## src/rtl/mdu_pkg.sv

```systemverilog
// Shared definitions for the multiply/divide unit. The control unit imports
// this package too: the op encodings and FSM states are common to both.
package mdu_pkg;

   localparam logic [1:0] OP_MULT  = 2'b00;
   localparam logic [1:0] OP_MULTU = 2'b01;
   localparam logic [1:0] OP_DIV   = 2'b10;
   localparam logic [1:0] OP_DIVU  = 2'b11;

   typedef enum logic [2:0] {
      S_IDLE = 3'd0,
      S_LOAD = 3'd1,
      S_RUN  = 3'd2,
      S_FIX  = 3'd3,
      S_DZ   = 3'd4
   } state_t;

   // True for DIV and DIVU.
   function automatic logic op_is_div(input logic [1:0] op);
      return (op == OP_DIV) || (op == OP_DIVU);
   endfunction

   // True for the two's-complement variants (MULT and DIV).
   function automatic logic op_is_signed(input logic [1:0] op);
      return (op == OP_MULT) || (op == OP_DIV);
   endfunction

endpackage

```

## src/rtl/mdu_cneg.sv

```systemverilog
// Conditional two's-complement negator. It turns operands into magnitudes
// and puts the sign back on results.
module mdu_cneg #(
   parameter int WIDTH = 32
) (
   input  logic [WIDTH-1:0] val_i,
   input  logic             neg_i,
   output logic [WIDTH-1:0] val_o
);

   // Pass the value through, or invert it and add one.
   always_comb begin
      if (neg_i) begin
         val_o = (~val_i) + {{(WIDTH-1){1'b0}}, 1'b1};
      end else begin
         val_o = val_i;
      end
   end

endmodule

```

## src/rtl/mult_div_unit.sv

```systemverilog
// Iterative multiply/divide unit. It owns HI/LO, handles one bit per cycle
// and handshakes through start/busy/done. All outputs are registered.
module mult_div_unit
   import mdu_pkg::*;
#(
   parameter int WIDTH = 32
) (
   input  logic             clock,
   input  logic             reset,
   input  logic             start,
   input  logic [1:0]       op,
   input  logic [WIDTH-1:0] op_a,
   input  logic [WIDTH-1:0] op_b,
   output logic             busy,
   output logic             done,
   output logic             div_zero,
   output logic [WIDTH-1:0] hi,
   output logic [WIDTH-1:0] lo
);

   localparam int CNT_W = $clog2(WIDTH) + 1;

   state_t                 state_q, state_d;
   logic [1:0]             op_q, op_d;
   logic [WIDTH-1:0]       a_q, a_d;        // multiplicand / dividend (magnitude after LOAD)
   logic [WIDTH-1:0]       b_q, b_d;        // multiplier (shifted out) / divisor
   logic [2*WIDTH-1:0]     acc_q, acc_d;    // product, or {remainder, quotient}
   logic [CNT_W-1:0]       cnt_q, cnt_d;
   logic                   neg_res_q, neg_res_d;  // product / quotient sign
   logic                   neg_rem_q, neg_rem_d;  // remainder follows the dividend
   logic                   busy_q, busy_d;
   logic                   done_q, done_d;
   logic                   dz_q, dz_d;
   logic [WIDTH-1:0]       hi_q, hi_d;
   logic [WIDTH-1:0]       lo_q, lo_d;

   logic                   a_neg_s, b_neg_s;
   logic [WIDTH-1:0]       a_mag_s, b_mag_s;
   logic [2*WIDTH-1:0]     prod_s;
   logic [WIDTH-1:0]       quo_s, rem_s;
   logic [WIDTH:0]         add_s;
   logic [WIDTH:0]         trial_s;
   logic [2*WIDTH-1:0]     mul_acc_s, div_acc_s;

   assign a_neg_s = op_is_signed(op_q) & a_q[WIDTH-1];
   assign b_neg_s = op_is_signed(op_q) & b_q[WIDTH-1];

   mdu_cneg #(.WIDTH(WIDTH)) u_neg_a (.val_i(a_q), .neg_i(a_neg_s), .val_o(a_mag_s));
   mdu_cneg #(.WIDTH(WIDTH)) u_neg_b (.val_i(b_q), .neg_i(b_neg_s), .val_o(b_mag_s));
   mdu_cneg #(.WIDTH(2*WIDTH)) u_neg_prod (.val_i(acc_q), .neg_i(neg_res_q), .val_o(prod_s));
   mdu_cneg #(.WIDTH(WIDTH)) u_neg_quo (.val_i(acc_q[WIDTH-1:0]), .neg_i(neg_res_q), .val_o(quo_s));
   mdu_cneg #(.WIDTH(WIDTH)) u_neg_rem (.val_i(acc_q[2*WIDTH-1:WIDTH]), .neg_i(neg_rem_q), .val_o(rem_s));

   // One iteration of each algorithm: shift-add multiply, restoring divide.
   always_comb begin
      if (b_q[0]) begin
         add_s = {1'b0, acc_q[2*WIDTH-1:WIDTH]} + {1'b0, a_q};
      end else begin
         add_s = {1'b0, acc_q[2*WIDTH-1:WIDTH]};
      end
      mul_acc_s = {add_s, acc_q[WIDTH-1:1]};

      trial_s = acc_q[2*WIDTH-1:WIDTH-1] - {1'b0, b_q};
      if (!trial_s[WIDTH]) begin
         div_acc_s = {trial_s[WIDTH-1:0], acc_q[WIDTH-2:0], 1'b1};
      end else begin
         div_acc_s = {acc_q[2*WIDTH-2:0], 1'b0};
      end
   end

   // Next-state and datapath updates for every FSM state.
   always_comb begin
      state_d   = state_q;
      op_d      = op_q;
      a_d       = a_q;
      b_d       = b_q;
      acc_d     = acc_q;
      cnt_d     = cnt_q;
      neg_res_d = neg_res_q;
      neg_rem_d = neg_rem_q;
      hi_d      = hi_q;
      lo_d      = lo_q;
      done_d    = 1'b0;
      dz_d      = 1'b0;

      case (state_q)
         S_IDLE: begin
            if (start) begin
               op_d = op;
               a_d  = op_a;
               b_d  = op_b;
               if (op_is_div(op) && (op_b == {WIDTH{1'b0}})) begin
                  state_d = S_DZ;
               end else begin
                  state_d = S_LOAD;
               end
            end else begin
               state_d = S_IDLE;
            end
         end
         S_LOAD: begin
            a_d       = a_mag_s;
            b_d       = b_mag_s;
            neg_res_d = a_neg_s ^ b_neg_s;
            neg_rem_d = a_neg_s;
            cnt_d     = CNT_W'(WIDTH);
            if (op_is_div(op_q)) begin
               acc_d = {{WIDTH{1'b0}}, a_mag_s};
            end else begin
               acc_d = {(2*WIDTH){1'b0}};
            end
            state_d = S_RUN;
         end
         S_RUN: begin
            if (op_is_div(op_q)) begin
               acc_d = div_acc_s;
            end else begin
               acc_d = mul_acc_s;
               b_d   = {1'b0, b_q[WIDTH-1:1]};
            end
            cnt_d = cnt_q - CNT_W'(1);
            if (cnt_q == CNT_W'(1)) begin
               state_d = S_FIX;
            end else begin
               state_d = S_RUN;
            end
         end
         S_FIX: begin
            if (op_is_div(op_q)) begin
               hi_d = rem_s;
               lo_d = quo_s;
            end else begin
               hi_d = prod_s[2*WIDTH-1:WIDTH];
               lo_d = prod_s[WIDTH-1:0];
            end
            done_d  = 1'b1;
            state_d = S_IDLE;
         end
         S_DZ: begin
            done_d  = 1'b1;
            dz_d    = 1'b1;
            state_d = S_IDLE;
         end
         default: begin
            state_d = S_IDLE;
         end
      endcase

      busy_d = (state_d != S_IDLE);
   end

   // All FSM and datapath state. A synchronous reset aborts any operation.
   always_ff @(posedge clock) begin
      if (!reset) begin
         state_q   <= S_IDLE;
         op_q      <= 2'b00;
         a_q       <= {WIDTH{1'b0}};
         b_q       <= {WIDTH{1'b0}};
         acc_q     <= {(2*WIDTH){1'b0}};
         cnt_q     <= {CNT_W{1'b0}};
         neg_res_q <= 1'b0;
         neg_rem_q <= 1'b0;
         busy_q    <= 1'b0;
         done_q    <= 1'b0;
         dz_q      <= 1'b0;
         hi_q      <= {WIDTH{1'b0}};
         lo_q      <= {WIDTH{1'b0}};
      end else begin
         state_q   <= state_d;
         op_q      <= op_d;
         a_q       <= a_d;
         b_q       <= b_d;
         acc_q     <= acc_d;
         cnt_q     <= cnt_d;
         neg_res_q <= neg_res_d;
         neg_rem_q <= neg_rem_d;
         busy_q    <= busy_d;
         done_q    <= done_d;
         dz_q      <= dz_d;
         hi_q      <= hi_d;
         lo_q      <= lo_d;
      end
   end

   assign busy     = busy_q;
   assign done     = done_q;
   assign div_zero = dz_q;
   assign hi       = hi_q;
   assign lo       = lo_q;

endmodule

```

## config.mk

```make
export PLATFORM = asap7
export DESIGN_NAME = mult_div_unit
export DESIGN_NICKNAME = d
export VERILOG_FILES = /design/src/rtl/mdu_pkg.sv /design/src/rtl/mdu_cneg.sv /design/src/rtl/mult_div_unit.sv
export SDC_FILE = /design/constraint.sdc
export NUM_CORES = 1
export LEC_CHECK = 0
export BUFFER_PORTS_ARGS = -buffer_cell BUFx2_ASAP7_75t_R
export CAP_MARGIN = 30
export CORE_MARGIN = 2.5
export CORE_UTILIZATION = 30
export CORNER = TC
export DETAILED_ROUTE_END_ITERATION = 8
export PLACE_DENSITY = 0.58
export SLEW_MARGIN = 20
export SYNTH_ARGS = -nofsm -noshare
export SYNTH_HDL_FRONTEND = slang
export SYNTH_SLANG_ARGS = --single-unit
```

## constraint.sdc

```tcl
# times in ps, capacitances in fF
create_clock -name clock -period 1210 [get_ports clock]
set_clock_uncertainty 20 [all_clocks]
set_input_delay 121 -clock clock [delete_from_list [all_inputs] [get_ports clock]]
set_output_delay 121 -clock clock [all_outputs]
set_load 5 [all_outputs]
```

# Word level (Yosys, flattened, before mapping)
# Cells that the tools add are included.
[op_classes] n_div=0 n_addsub=8 n_shift=0 n_mul=0 bitwise=8 reduce_logical=15 n_eq_ne=12 magnitude_cmp=0 mux=24
[ops] operator="32-bit 2-to-1 mux" n=10
[ops] operator="64-bit 2-to-1 mux" n=3
[ops] operator="32-bit by 1-bit adder with 32-bit output, second input constant" n=4
[ops] operator="32-bit inverter" n=4
[ops] operator="64-bit case mux with 2 select lines" n=1
[ops] operator="32-bit case mux with 3 select lines" n=1
[ops] operator="64-bit by 1-bit adder with 64-bit output, second input constant" n=1
[ops] operator="64-bit inverter" n=1
[ops] operator="32-bit case mux with 2 select lines" n=1
[ops] operator="32-bit by 32-bit adder with 33-bit output" n=1
[ops] operator="33-bit 2-to-1 mux" n=1
[ops] operator="33-bit by 32-bit subtractor with 33-bit output" n=1
[ops] operator="32-bit logical NOT" n=1
[ops] operator="6-bit case mux with 2 select lines" n=1
[ops] operator="3-bit case mux with 3 select lines" n=1
[ops] operator="2-bit == test, second input constant" n=4
[ops] operator="3-bit by 2-bit == test with 1-bit output, second input constant" n=2
[ops] operator="6-bit by 1-bit == test with 1-bit output, second input constant" n=1
[ops] operator="3-bit 2-to-1 mux" n=2
[ops] operator="2-bit inequality test, second input constant" n=3
[ops] operator="3-bit nonzero test" n=2
[ops] operator="6-bit by 1-bit subtractor with 6-bit output, second input constant" n=1
[ops] operator="2-bit AND reduction" n=2
[ops] operator="4-bit AND reduction" n=1
[ops] operator="other kinds (11)" n=17
[word_totals] ram_bits=0 inputBits=69 romBits=0 register_bits=208 latch_bits=0 memories=0

# Depth between registers and ports, before layout
# Gate-level depths: netlist (run 1).
[depth] ltp_word=7 mapped_depth=16

# By module
# A second synthesis (run 1) with hierarchy kept.
[hier_totals] hier_cells=2735 hier_area_um2=325.411
[modules_own_cells] module="mult_div_unit" cells_per_inst=2061 area_per_inst_um2=244.813 instances=1 seq_area_each_um2=60.653
[modules_own_cells] module="mdu_cneg at u_neg_a ..." cells_per_inst=108 area_per_inst_um2=13.151 instances=4 seq_area_each_um2=0.000
[modules_own_cells] module="mdu_cneg at u_neg_prod" cells_per_inst=242 area_per_inst_um2=27.994 instances=1 seq_area_each_um2=0.000

# Worst setup path before layout (run 1)
# No wires, ideal clock.
[synth_timing] path_kind="register -> register" start="register b_q[0]" end="register acc_q[43]" stages_incl_launch_ff=16 arrival_time_ps=522.4 n_path_buf=4 setup_slack_ps=647.8 path_cell_list="DFFHQNx1 INVx1 BUFx2 BUFx2 AND2x2 FAx1 MAJx2 OA211x2 OR2x2 AOI211x1 OA211x2 BUFx6f XNOR2x1 BUFx2 AND5x1 OA31x2"
[synth_via] elab_chain_cells=4
[synth_lines] element="start: declaration" line_no="mult_div_unit.sv:26" rtl="logic [WIDTH-1:0] b_q, b_d;"
[synth_lines] element="start signal: assignment" line_no="mult_div_unit.sv:158" rtl="b_q <= {WIDTH{1'b0}};"
[synth_lines] element="33-bit by 32-bit subtractor with 33-bit output" line_no="mult_div_unit.sv:63" rtl="trial_s = acc_q[2*WIDTH-1:WIDTH-1] - {1'b0, b_q};"
[synth_lines] element="64-bit 2-to-1 mux" line_no="mult_div_unit.sv:64" rtl="if (!trial_s[WIDTH]) begin"
[synth_lines] element="64-bit 2-to-1 mux *" line_no="mult_div_unit.sv:115" rtl="if (op_is_div(op_q)) begin"
[synth_lines] element="64-bit case mux with 2 select lines *" line_no="mult_div_unit.sv:86" rtl="case (state_q)"
[synth_lines] element="end signal: assignment" line_no="mult_div_unit.sv:159" rtl="acc_q <= {(2*WIDTH){1'b0}};"
[synth_lines] element="end: declaration" line_no="mult_div_unit.sv:27" rtl="logic [2*WIDTH-1:0] acc_q, acc_d;"
# Every way passes the cells marked *; elsewhere a longest branch is shown, timed or not.
# A chain may end at the register's enable or synchronous reset.

# Worst setup path after layout (run 1)
[layout_timing] start="register b_q[0]" end="register acc_q[40]"
# The elaborated chain is that of the path after synthesis.

==> results of run 1 <==
## per-layer routing
layer,GRT usage (%),part of all wire (%)
M2,18.76,41
M3,14.14,45
M4,2.153,11
M5,1.674,3.4
M6,0,0
M7,0,0
## synth_stat cells, types with 3 or more instances
cell / number
INVx2: 4
AO22x1: 52
AND2x2: 217
NOR2x1: 58
NOR3x1: 5
XNOR2x2: 158
DFFHQNx1: 208
BUFx2: 196
AO211x2: 4
OR4x1: 14
AO21x1: 251
AOI22x1: 6
XNOR2x1: 4
OA31x2: 7
AOI21x1: 20
OAI21x1: 59
INVx1: 215
AO222x2: 20
AO31x2: 5
NAND3x1: 3
AND5x1: 20
AND4x1: 72
XOR2x2: 53
MAJx2: 33
OR3x1: 69
AND3x2: 3
OA22x2: 4
OA21x2: 133
OA211x2: 142
BUFx6f: 3
NAND2x1: 142
AO32x1: 28
AOI211x1: 16
OR5x1: 6
BUFx4f: 3
BUFx3: 13
AND3x1: 134
AO221x1: 24
OR2x2: 36
AOI221x1: 4
OAI22x1: 17
## stage by stage
stage / utilization, % / power (mW) / area (sq um)
after global routing: 31.66 / 0.7774 / 298.4
final: 31.66 / 0.7574 / 298.4
after global placement: 30.91 / 0.5831 / 291.3
after detailed placement: 30.91 / 0.5817 / 291.3
after floorplan: - / 0.5437 / 287.7
after CTS: 31.52 / 0.7534 / 297.1
## layout make-up
cell class              count  area [sq um]
fillers                  4460         644.0
inverters                 219         9.652
flip-flops and latches    208         60.70
well taps                 283         8.252
multi-input cells        1829         201.2
repair buffers            156         12.82
clock inverters             3        0.2916
clock buffers              21         5.438
## power by group
group	total (mW)	internal [mW]	switching (mW)
sequential	0.255	0.224	0.0316
combinational	0.326	0.161	0.164
clock	0.176	0.0954	0.0807
total	0.757	0.481	0.276
## sequential cells by signal, summed over array words and instances (netlist names)
signal,cells
acc_q,64
busy,1
b_q,32
state_q,3
div_zero,1
lo,32
neg_rem_q,1
done,1
hi,32
a_q,32
neg_res_q,1
op_q,2
cnt_q,6
## worst register-to-register path, stage by stage, from the launching register on
cell and delay [ps]:
DFFHQNx1 50, BUFx3 43, INVx1 28, AND2x2 27, FAx1 32, MAJx2 37
OA211x2 30, OR2x2 25, AOI211x1 37, OA211x2 58, XNOR2x1 55, BUFx3 56
OR4x1 58, OA211x2 36, AO32x1 31
## cells by family (layout without fill, tap and decap cells)
family / count (synthesis) / count (layout) / synth area share [%]
AO/OA/AOI/OAI: 796 / 796 / 31.41
XOR/XNOR: 217 / 217 / 12.13
adder cells (fa/ha/maj): 35 / 35 / 1.647
buffers and inverters: 434 / 399 / 8.984
flip-flops: 208 / 208 / 21.08
AND/OR/NAND/NOR: 781 / 781 / 24.75
## path summary, 6_finish.rpt
kind | from | end | slack [ps] | depth (start not counted)
max reg2reg | b_q[0] | acc_q[40] | 584 | 14
min reg2reg | cnt_q[4] | cnt_q[4] | 46 | 2
min | cnt_q[4] | cnt_q[4] | 46 | 2
max | b_q[0] | acc_q[40] | 584 | 14
==> parameters.txt, run 1 <==
Parameter                              Value

STA
  Fin crit period ... 625.6 ps
  Hold Worst Slack ... 46.40 ps
  Final Hold Viols ... 0
  Setup slack of the critical path after layout ... 584.4 ps
  Accumulated negative setup slack ... 0 ps
  Setup repair after global routing missed its margin ... no
  Number of endpoints failing setup at the final stage ... 0
  Final worst path period share ... 51.70%
  Slew at the pin closest to its max-slew limit ... 234.6 ps
  Max-slew headroom ... 26.68%
  Number of max-slew violations in the final report ... 0
  Maximum clock frequency ... 1.598 GHz

Setup path
  CP Cell Sequence ... BUFx3 -> INVx1 -> AND2x2 -> FAx1 -> MAJx2 -> OA211x2 -> OR2x2 -> AOI211x1 -> OA211x2 -> XNOR2x1 -> BUFx3 -> OR4x1 -> OA211x2 -> AO32x1
  Critical path's top delay family ... compound AO/OA/AOI/OAI gates
  Type of the setup path with the least slack ... register to register
  Category of the worst setup path capture point ... register
  Type of origin of the critical path ... register
  Slowest cell on the critical path ... OA211x2
  Arrival time worst endpoint ... 689 ps
  Count of buffer and inverter cells on the critical path ... 3
  Critical Path Max Stage Delay ... 58 ps
  Maximum fanout encountered on the critical timing path ... 24
  Required time worst endpoint ... 1274 ps
  Cell repeated most along the worst path ... OA211x2

Logic synthesis
  Top-area cell type share of the netlist area ... 21.08%
  Largest cells by area after synthesis ... DFFHQNx1 21%, XNOR2x2 8.8%, AO21x1 7.6%
  Post-synthesis net count ... 2542
  Synthesized area per cell ... 0.1164 sq um
  Flop and latch count out of synthesis ... 208
  Share of synthesized area occupied by flip-flops and latches ... 21.08%
  Top FF cell, synth ... DFFHQNx1
  Library cell with the largest summed area after synthesis ... DFFHQNx1
  Netlist area before placement ... 287.7 sq um
  Number of warning messages in the yosys log ... 1
  Synth unique cells ... 48
  Fraction of registers with async set or reset after synthesis ... 0%
  Syn Inst Count ... 2471

Final layout
  # nets final ... 2500
  Non-filler instance count after layout ... 2719
  Commonest cells after routing, fill and taps aside ... 251 x AO21x1, 217 x AND2x2, 214 x INVx1
  Relative area change from synthesis to final layout ... 3.699%
  Antenna cell count ... 0
  Fraction of final layout cells sized beyond drive strength 1 ... 41.38%
  Leading cell type in the layout, fill and taps excluded ... AO21x1

GRT
  Overflow left after global routing ... 0
  First-pass GRT wire length ... 12.34 mm
  Overall routing resource usage ... 7.551%
  Largest net degree at the start of global routing ... 132
  Number of global-route vias before repair ... 19440

CTS
  CTS H-tree depth ... 1
  CTS max path bufs ... 3
  Buffers inserted during post-CTS setup optimization ... 0
  TritonCTS sink count ... 208
  Clock tree from TritonCTS ... built
  Root buffer selected by CTS ... BUFx8
  Number of buffers added to fix hold violations after cts ... 0
  Inserted Clock Buffers ... 15
  Clock transition time at the flip-flop clock pins of the worst setup and hold paths ... 16 ps
  Clock Latency Late Sink ... 89 ps
  Number of gates resized after CTS ... 0

Route
  Routed via count ... 23060
  Wire length reported by the detailed router ... 8.652 mm
  Detail Route M3 WL ... 3.874 mm
  M2 Wirelength ... 3.568 mm
  M4 wirelength from detailed routing ... 911 um
  Routed wire per std cell ... 3.182 um
  Post-route DRC violation count ... 0
  First drt pass iteration count ... 4
  Number of nets with antenna violations after detailed routing ... 0
  Vias per std cell ... 8.480
  Initial detailed-routing violation count ... 482

Hold path
  Hold Path Class ... register to register

Pwr
  Peak VDD IR ... 904.7 uV
  Leakage power ... 293.6 nW
  Power density normalized to cell area ... 2538 nW/um^2

Floorplanning
  Height of the die ... 35.97 um
  Area of the core ... 942.4 sq um
  I/O pin total ... 136
  Row cnt ... 113
  X dimension of the die ... 35.97 um
  Initial Utilization ... 30.53%
  Die area ... 1294 sq um

Place
  DP Cell Count ... 2690
  GP Congestion ... 0.6108
  Total of buffers placed on input and output ports ... 135
  HPWL Detailed ... 6.578 mm
  Placement-stage worst setup slack ... 585.2 ps

Run status
  Status ... completed

Flow run
  Count of max-cap constraint violations ... 0
Note: power is estimated with default switching activity, not from simulation.
==> run 2: changes to the inputs <==
--- a/config.mk
+++ b/config.mk
@@ -11,7 +11,7 @@
 export CORE_UTILIZATION = 30
 export CORNER = TC
 export DETAILED_ROUTE_END_ITERATION = 8
-export PLACE_DENSITY = 0.58
+export PLACE_DENSITY = 0.6
 export SLEW_MARGIN = 20
 export SYNTH_ARGS = -nofsm -noshare
 export SYNTH_HDL_FRONTEND = slang
==> constraint.sdc (replaced) <==
# times in ps, capacitances in fF
create_clock -name clock -period 525 [get_ports clock]
set_clock_uncertainty 20 [all_clocks]
set_input_delay 52.5 -clock clock [delete_from_list [all_inputs] [get_ports clock]]
set_output_delay 52.5 -clock clock [all_outputs]
set_load 5 [all_outputs]
==> run 2 against run 1 <==
Compared with the run above: die area stayed put; combinational power is 140% higher; setup slack worse by 550 ps; cell count is 3.8% higher; routed wire length is 1.5% higher; maximum frequency is 26% higher; critical path depth is 2 lower; via count is 3.2% higher; clock power is 130% higher; cell area is 2.8% higher; hold slack worse by 41 ps; largest cell class unchanged; highest routed layer unchanged.
==> parameters.txt, run 2 (synthesized netlist as in run 1, its figures left out) <==
Parameter                              Value

Run status
  Status ... completed

Final layout
  Commonest cells after routing, fill and taps aside ... 251 x AO21x1, 216 x AND2x2, 213 x INVx1
  Fraction of final layout cells sized beyond drive strength 1 ... 43.77% (+2.4 points)
  # nets final ... 2601 (+4.0%)
  Core utilization of the finished layout ... 32.55% (+0.89 points)
  Leading cell type in the layout, fill and taps excluded ... AO21x1
  Antenna cell count ... 0 (unchanged)
  Number of flip-flops under the largest register name ... 64 (unchanged)
  Relative area change from synthesis to final layout ... 6.603%
  Register containing the most flip-flops in the final layout ... acc_q

GRT
  Largest net degree at the start of global routing ... 144 (+9.1%)
  Number of global-route vias before repair ... 20020 (+3.0%)
  Overall routing resource usage ... 7.669% (+0.12 points)
  Overflow left after global routing ... 0 (unchanged)
  First-pass GRT wire length ... 12.47 mm (+1.1%)

Place
  HPWL Detailed ... 6.784 mm (+3.1%)
  Total of buffers placed on input and output ports ... 135 (unchanged)
  Placement-stage worst setup slack ... 31.78 ps (-553.4 ps)
  GP Congestion ... 0.6155 (+0.77%)

CTS
  Root buffer selected by CTS ... BUFx8
  Buffers inserted during post-CTS setup optimization ... 0 (unchanged)
  TritonCTS sink count ... 208 (unchanged)
  CTS max path bufs ... 3 (unchanged)
  Clock transition time at the flip-flop clock pins of the worst setup and hold paths ... 15 ps (about the same)
  Clock Latency Late Sink ... 87 ps (-2 ps)
  Inserted Clock Buffers ... 15 (unchanged)
  CTS H-tree depth ... 1 (unchanged)
  Clock tree from TritonCTS ... built

Pwr
  Post-layout power ... 1.757 mW (+130%)
  Leakage power ... 309.3 nW (+5.4%)
  Power density normalized to cell area ... 5730 nW/um^2 (+130%)
  Peak VDD IR ... 2199 uV (+140%)

Setup path
  Slowest cell on the critical path ... DFFHQNx1
  Endpoint of the worst setup timing path ... acc_q[41]
  Cell repeated most along the worst path ... OA211x2
  Register-to-register setup slack ... 30 ps (-555 ps)
  Required time worst endpoint ... 583 ps (-690 ps)
  Count of buffer and inverter cells on the critical path ... 2 (-1)
  CP Cell Sequence ... INVx1 -> FAx1 -> MAJx2 -> OA211x2 -> OR2x2 -> AOI211x1 -> OA211x2 -> XNOR2x1 -> BUFx3 -> OR3x1 -> AO21x1 -> AO32x1
  Critical path's top delay family ... compound AO/OA/AOI/OAI gates
  Path depth of the worst reg2reg path ... 12 (-2)
  Number of stages on the worst setup path ... 12 (-2)
  Type of the setup path with the least slack ... register to register
  Critical Path Max Stage Delay ... 63 ps (+6 ps)
  Startpoint of the lowest-slack register-to-register path ... b_q[1]
  Category of the worst setup path capture point ... register
  Arrival time worst endpoint ... 554 ps (-136 ps)
  Maximum fanout encountered on the critical timing path ... 13 (-46%)
  Type of origin of the critical path ... register
  Reg-to-Reg End ... acc_q[41]
  Worst setup startpoint ... b_q[1]

Route
  M2 Wirelength ... 3.631 mm (+1.8%)
  Detail Route M3 WL ... 3.897 mm (+0.59%)
  Vias per std cell ... 8.437 (-0.51%)
  M4 wirelength from detailed routing ... 982 um (+7.8%)
  Routed wire per std cell ... 3.114 um (-2.1%)
  Routed via count ... 23800 (+3.2%)
  Number of nets with antenna violations after detailed routing ... 0 (unchanged)
  Post-route DRC violation count ... 0 (unchanged)
  Initial detailed-routing violation count ... 603 (+25%)
  Wire length reported by the detailed router ... 8.784 mm (+1.5%)
  First drt pass iteration count ... 4 (unchanged)

Floorplanning
  X dimension of the die ... 35.97 um (unchanged)
  Area of the core ... 942.4 sq um (unchanged)
  Initial Utilization ... 30.53% (unchanged)
  Height of the die ... 35.97 um (unchanged)
  Row cnt ... 113 (unchanged)
  I/O pin total ... 136 (unchanged)
  Die area ... 1294 sq um (unchanged)

Flow run
  Count of max-cap constraint violations ... 0 (unchanged)

STA
  Number of endpoints failing setup at the final stage ... 0 (unchanged)
  Number of max-slew violations in the final report ... 0 (unchanged)
  Setup slack of the critical path after layout ... 29.55 ps (-554.8 ps)
  Final Hold Viols ... 0 (unchanged)
  Max-slew headroom ... 25.73% (-0.95 points)
  Maximum clock frequency ... 2.018 GHz (+26%)
  Final worst path period share ... 94.37% (+43 points)
  Setup repair after global routing missed its margin ... no
  Hold Worst Slack ... 5.412 ps (-40.98 ps)
  Slew at the pin closest to its max-slew limit ... 237.7 ps (+3.034 ps)
  Fin crit period ... 495.4 ps (-130.2 ps)
  Accumulated negative setup slack ... 0 ps (unchanged)

Hold path
  Hold Path Class ... input port to register
## run 2: per-layer routing
metal	track usage, %	vias to the layer above	part of all wire (%)
M6	0	0	0
M7	0	-	0
M2	19.20	13250	41
M4	2.464	163	11
M5	1.484	0	3.1
M3	14.18	1567	44
M1	-	8823	-
## run 2: power breakdown
group / leakage (nW) / switching (mW) / internal [mW]
Combinational: 255 / 0.400 / 0.386
Clock: 8.53 / 0.189 / 0.216
Sequential: 46.3 / 0.0504 / 0.515
## run 2: cell type report
type / count / area [sq um]
clock buffers: 23 / 5.482
flip-flops and latches: 208 / 60.70
multi-input cells: 1829 / 201.3
repair buffers: 257 / 21.17
well taps: 283 / 8.252
fillers: 4526 / 635.7
clock inverters: 2 / 0.1750
inverters: 219 / 9.667
## run 2: how the worst min path moves through the flow
| stage | end | from | depth (start not counted) | slack (ps) |
|---|---|---|---|---|
| 2_1_floorplan | cnt_q[4] | cnt_q[4] | 2 | 44 |
| 3_3_place_gp | cnt_q[4] | cnt_q[4] | 2 | 47 |
| 3_5_place_dp | cnt_q[4] | cnt_q[4] | 2 | 46 |
| 4_1_cts | b_q[2] | op_b[2] | 3 | 0.02 |
| 5_1_grt | b_q[2] | op_b[2] | 3 | 2 |
| 6_report | b_q[2] | op_b[2] | 3 | 5 |
## run 2: worst reg2reg max path, stage delays in order (launching register included)
cell and delay (ps):
DFFHQNx1 63, INVx1 30, FAx1 38, MAJx2 35, OA211x2 30, OR2x2 24
AOI211x1 22, OA211x2 53, XNOR2x1 42, BUFx3 44, OR3x1 37, AO21x1 20
AO32x1 31
## run 2: through the flow
step,std cells,area (sq um)
2_1_floorplan,2471,288.1
3_3_place_gp,2786,300.0
3_5_place_dp,2786,300.0
4_1_cts,2820,306.3
5_1_grt,2821,306.7
6_report,2821,306.7
## run 2: what timing repair did
| item | 4_1_cts | 5_1_grt |
|---|---|---|
| gates resized for setup | 0 | 0 |
| hold buffers | 9 | 0 |
| hold endpoints to repair | 8 | 0 |
==> run 3: changes to the inputs <==
--- a/config.mk
+++ b/config.mk
@@ -8,10 +8,10 @@
 export BUFFER_PORTS_ARGS = -buffer_cell BUFx2_ASAP7_75t_R
 export CAP_MARGIN = 30
 export CORE_MARGIN = 2.5
-export CORE_UTILIZATION = 30
+export CORE_UTILIZATION = 45
 export CORNER = TC
 export DETAILED_ROUTE_END_ITERATION = 8
-export PLACE_DENSITY = 0.6
+export PLACE_DENSITY = 0.77
 export SLEW_MARGIN = 20
 export SYNTH_ARGS = -nofsm -noshare
 export SYNTH_HDL_FRONTEND = slang
==> run 3 against run 2 <==
Compared with the run above: cell area is 1.0% lower; register-to-register slack worse by 3 ps; largest power group unchanged; first-iteration DRC count is 17% higher; setup slack worse by 3.3 ps; die area is 29% lower; critical path depth is 2 lower.
==> parameters.txt, run 3 (synthesized netlist as in run 1, its figures left out) <==
Parameter                              Value

CTS
  Clock transition time at the flip-flop clock pins of the worst setup and hold paths ... 18 ps (+3 ps)
  CTS H-tree depth ... 1 (unchanged)
  Clock Latency Late Sink ... 87 ps (about the same)
  Clock tree from TritonCTS ... built
  Inserted Clock Buffers ... 14 (-1)
  TritonCTS sink count ... 208 (unchanged)
  Buffers inserted during post-CTS setup optimization ... 0 (unchanged)
  CTS max path bufs ... 3 (unchanged)
  Root buffer selected by CTS ... BUFx8

STA
  Fin crit period ... 498.7 ps (+3.280 ps)
  Maximum clock frequency ... 2.005 GHz (-0.66%)
  Number of max-slew violations in the final report ... 0 (unchanged)
  Setup repair after global routing missed its margin ... no
  Slew at the pin closest to its max-slew limit ... 234.1 ps (-3.569 ps)
  Max-slew headroom ... 26.84% (+1.1 points)
  Hold Worst Slack ... 4.927 ps (-0.4852 ps)
  Final Hold Viols ... 0 (unchanged)
  Number of endpoints failing setup at the final stage ... 0 (unchanged)
  Final worst path period share ... 95.00% (+0.62 points)

GRT
  First-pass GRT wire length ... 11.71 mm (-6.1%)
  Overall routing resource usage ... 9.826% (+2.2 points)
  Overflow left after global routing ... 0 (unchanged)
  Number of global-route vias before repair ... 20750 (+3.7%)
  Largest net degree at the start of global routing ... 115 (-20%)

Setup path
  Type of the setup path with the least slack ... register to register
  Reg-to-Reg End ... hi[31]
  Required time worst endpoint ... 585 ps (+2 ps)
  Register-to-register setup slack ... 26 ps (-3 ps)
  Arrival time worst endpoint ... 559 ps (+5 ps)
  Category of the worst setup path capture point ... register
  Startpoint of the lowest-slack register-to-register path ... acc_q[2]
  CP Cell Sequence ... AND5x1 -> AND3x1 -> AND5x1 -> AND3x1 -> AND2x2 -> AO21x1 -> AO21x1 -> XNOR2x2 -> AO21x1 -> AND2x2
  Maximum fanout encountered on the critical timing path ... 11 (-2)
  Slowest cell on the critical path ... AND5x1
  Critical path's top delay family ... simple AND/OR/NAND/NOR gates
  Critical Path Max Stage Delay ... 79 ps (+16 ps)
  Path depth of the worst reg2reg path ... 10 (-2)
  Cell repeated most along the worst path ... AO21x1
  Type of origin of the critical path ... register
  Count of buffer and inverter cells on the critical path ... 0 (-2)

Floorplanning
  Die area ... 917.2 sq um (-29%)
  Area of the core ... 626.4 sq um (-34%)
  X dimension of the die ... 30.29 um (-16%)
  Initial Utilization ... 45.93% (+15 points)
  Height of the die ... 30.29 um (-16%)
  Row cnt ... 92 (-19%)
  I/O pin total ... 136 (unchanged)

Route
  Routed via count ... 24060 (+1.1%)
  Post-route DRC violation count ... 0 (unchanged)
  First drt pass iteration count ... 7 (+3)
  Wire length reported by the detailed router ... 7.999 mm (-8.9%)
  Vias per std cell ... 8.717 (+3.3%)
  Routed wire per std cell ... 2.898 um (-6.9%)
  Initial detailed-routing violation count ... 706 (+17%)
  Number of nets with antenna violations after detailed routing ... 0 (unchanged)

Final layout
  Number of flip-flops under the largest register name ... 64 (unchanged)
  Commonest cells after routing, fill and taps aside ... 251 x AO21x1, 216 x AND2x2, 214 x INVx1
  Fill cell total of the finished layout ... 3095 (-32%)
  Relative area change from synthesis to final layout ... 5.523%
  # nets final ... 2592 (-0.35%)
  Leading cell type in the layout, fill and taps excluded ... AO21x1
  Antenna cell count ... 0 (unchanged)
  Fraction of final layout cells sized beyond drive strength 1 ... 43.53% (-0.24 points)
  Register containing the most flip-flops in the final layout ... acc_q
  Non-filler instance count after layout ... 2760 (-2.2%)
  Post-route cell area ... 303.6 sq um (-1.0%)

Pwr
  Power density normalized to cell area ... 5660 nW/um^2 (-1.2%)
  Peak VDD IR ... 2377 uV (+8.1%)
  Post-layout power ... 1.718 mW (-2.2%)
  Leakage power ... 306.5 nW (-0.90%)

Hold path
  Hold Path Class ... input port to register
  Hold wc startpoint ... op_b[2]
  Worst min-delay path endpoint ... b_q[2]
  Cell depth of the worst min-delay path ... 3 (unchanged)

Place
  Cell area reported after detailed placement ... 297.9 sq um (-0.69%)
  Total of buffers placed on input and output ports ... 135 (unchanged)
  GP Congestion ... 0.6189 (+0.55%)
  DP Cell Count ... 2728 (-2.1%)
  HPWL Detailed ... 6.236 mm (-8.1%)

Run status
  Status ... completed

Flow run
  Count of max-cap constraint violations ... 0 (unchanged)
[run 3: cell types whose count changed in the layout (fill, tap and decap cells not counted), moves of 2 or more]
cell    before  now
BUFx3      107  100
BUFx6f       3    5
BUFx10       5    1
BUFx2      145  148
[run 3: worst reg2reg max path, delay by kind of cell (launching register included)]
kind / cells / stage delay (ps)
simple gates: 6 / 292
compound gates: 3 / 65
xor+xnor: 1 / 39
flops: 1 / 77
[run 3: cell type report]
type,count,area [sq um],area share (%)
clock buffers,23,5.045,1.662
clock inverters,1,0.07290,0.02401
inverters,219,9.652,3.179
multi-input cells,1829,201.3,66.29
flip-flops and latches,208,60.70,19.99
well taps,231,6.736,2.219
repair buffers,249,20.14,6.632
[run 3: worst max-delay path by stage]
stage,from,to,cells after the start,slack (ps)
floorplan,b_q[0],acc_q[50],16,-3
global placement,b_q[0],acc_q[38],13,34
detailed placement,b_q[0],acc_q[38],13,31
CTS,b_q[0],acc_q[41],13,30
global route,b_q[0],acc_q[41],13,17
finish,acc_q[2],hi[31],10,26
[run 3: stage by stage]
step	worst slack, ps	utilization (%)	setup TNS [ps]
6_report	26.27	48.47	0
5_1_grt	16.93	48.47	0
4_1_cts	29.64	48.47	0
3_5_place_dp	31.04	47.56	0
3_3_place_gp	34.48	47.56	0
2_1_floorplan	-2.886	-	-5.243
[run 3: layer usage]
metal	routed length (um)	vias to the layer above	track usage, %
M7	8	-	0.09646
M4	1187	217	3.238
M3	3775	2058	19.60
M6	0	2	0
M2	2765	12980	22.69
M1	-	8802	-
M5	262	6	2.035
[run 3: power by group]
part	switching, mW	internal (mW)
sequential	0.0523	0.515
combinational	0.396	0.385
clock	0.175	0.195
total	0.623	1.09
[run 3: what timing repair did]
item | CTS | global route
hold endpoints to repair | 7 | 0
gates resized for setup | 0 | 0
hold buffers | 8 | 0
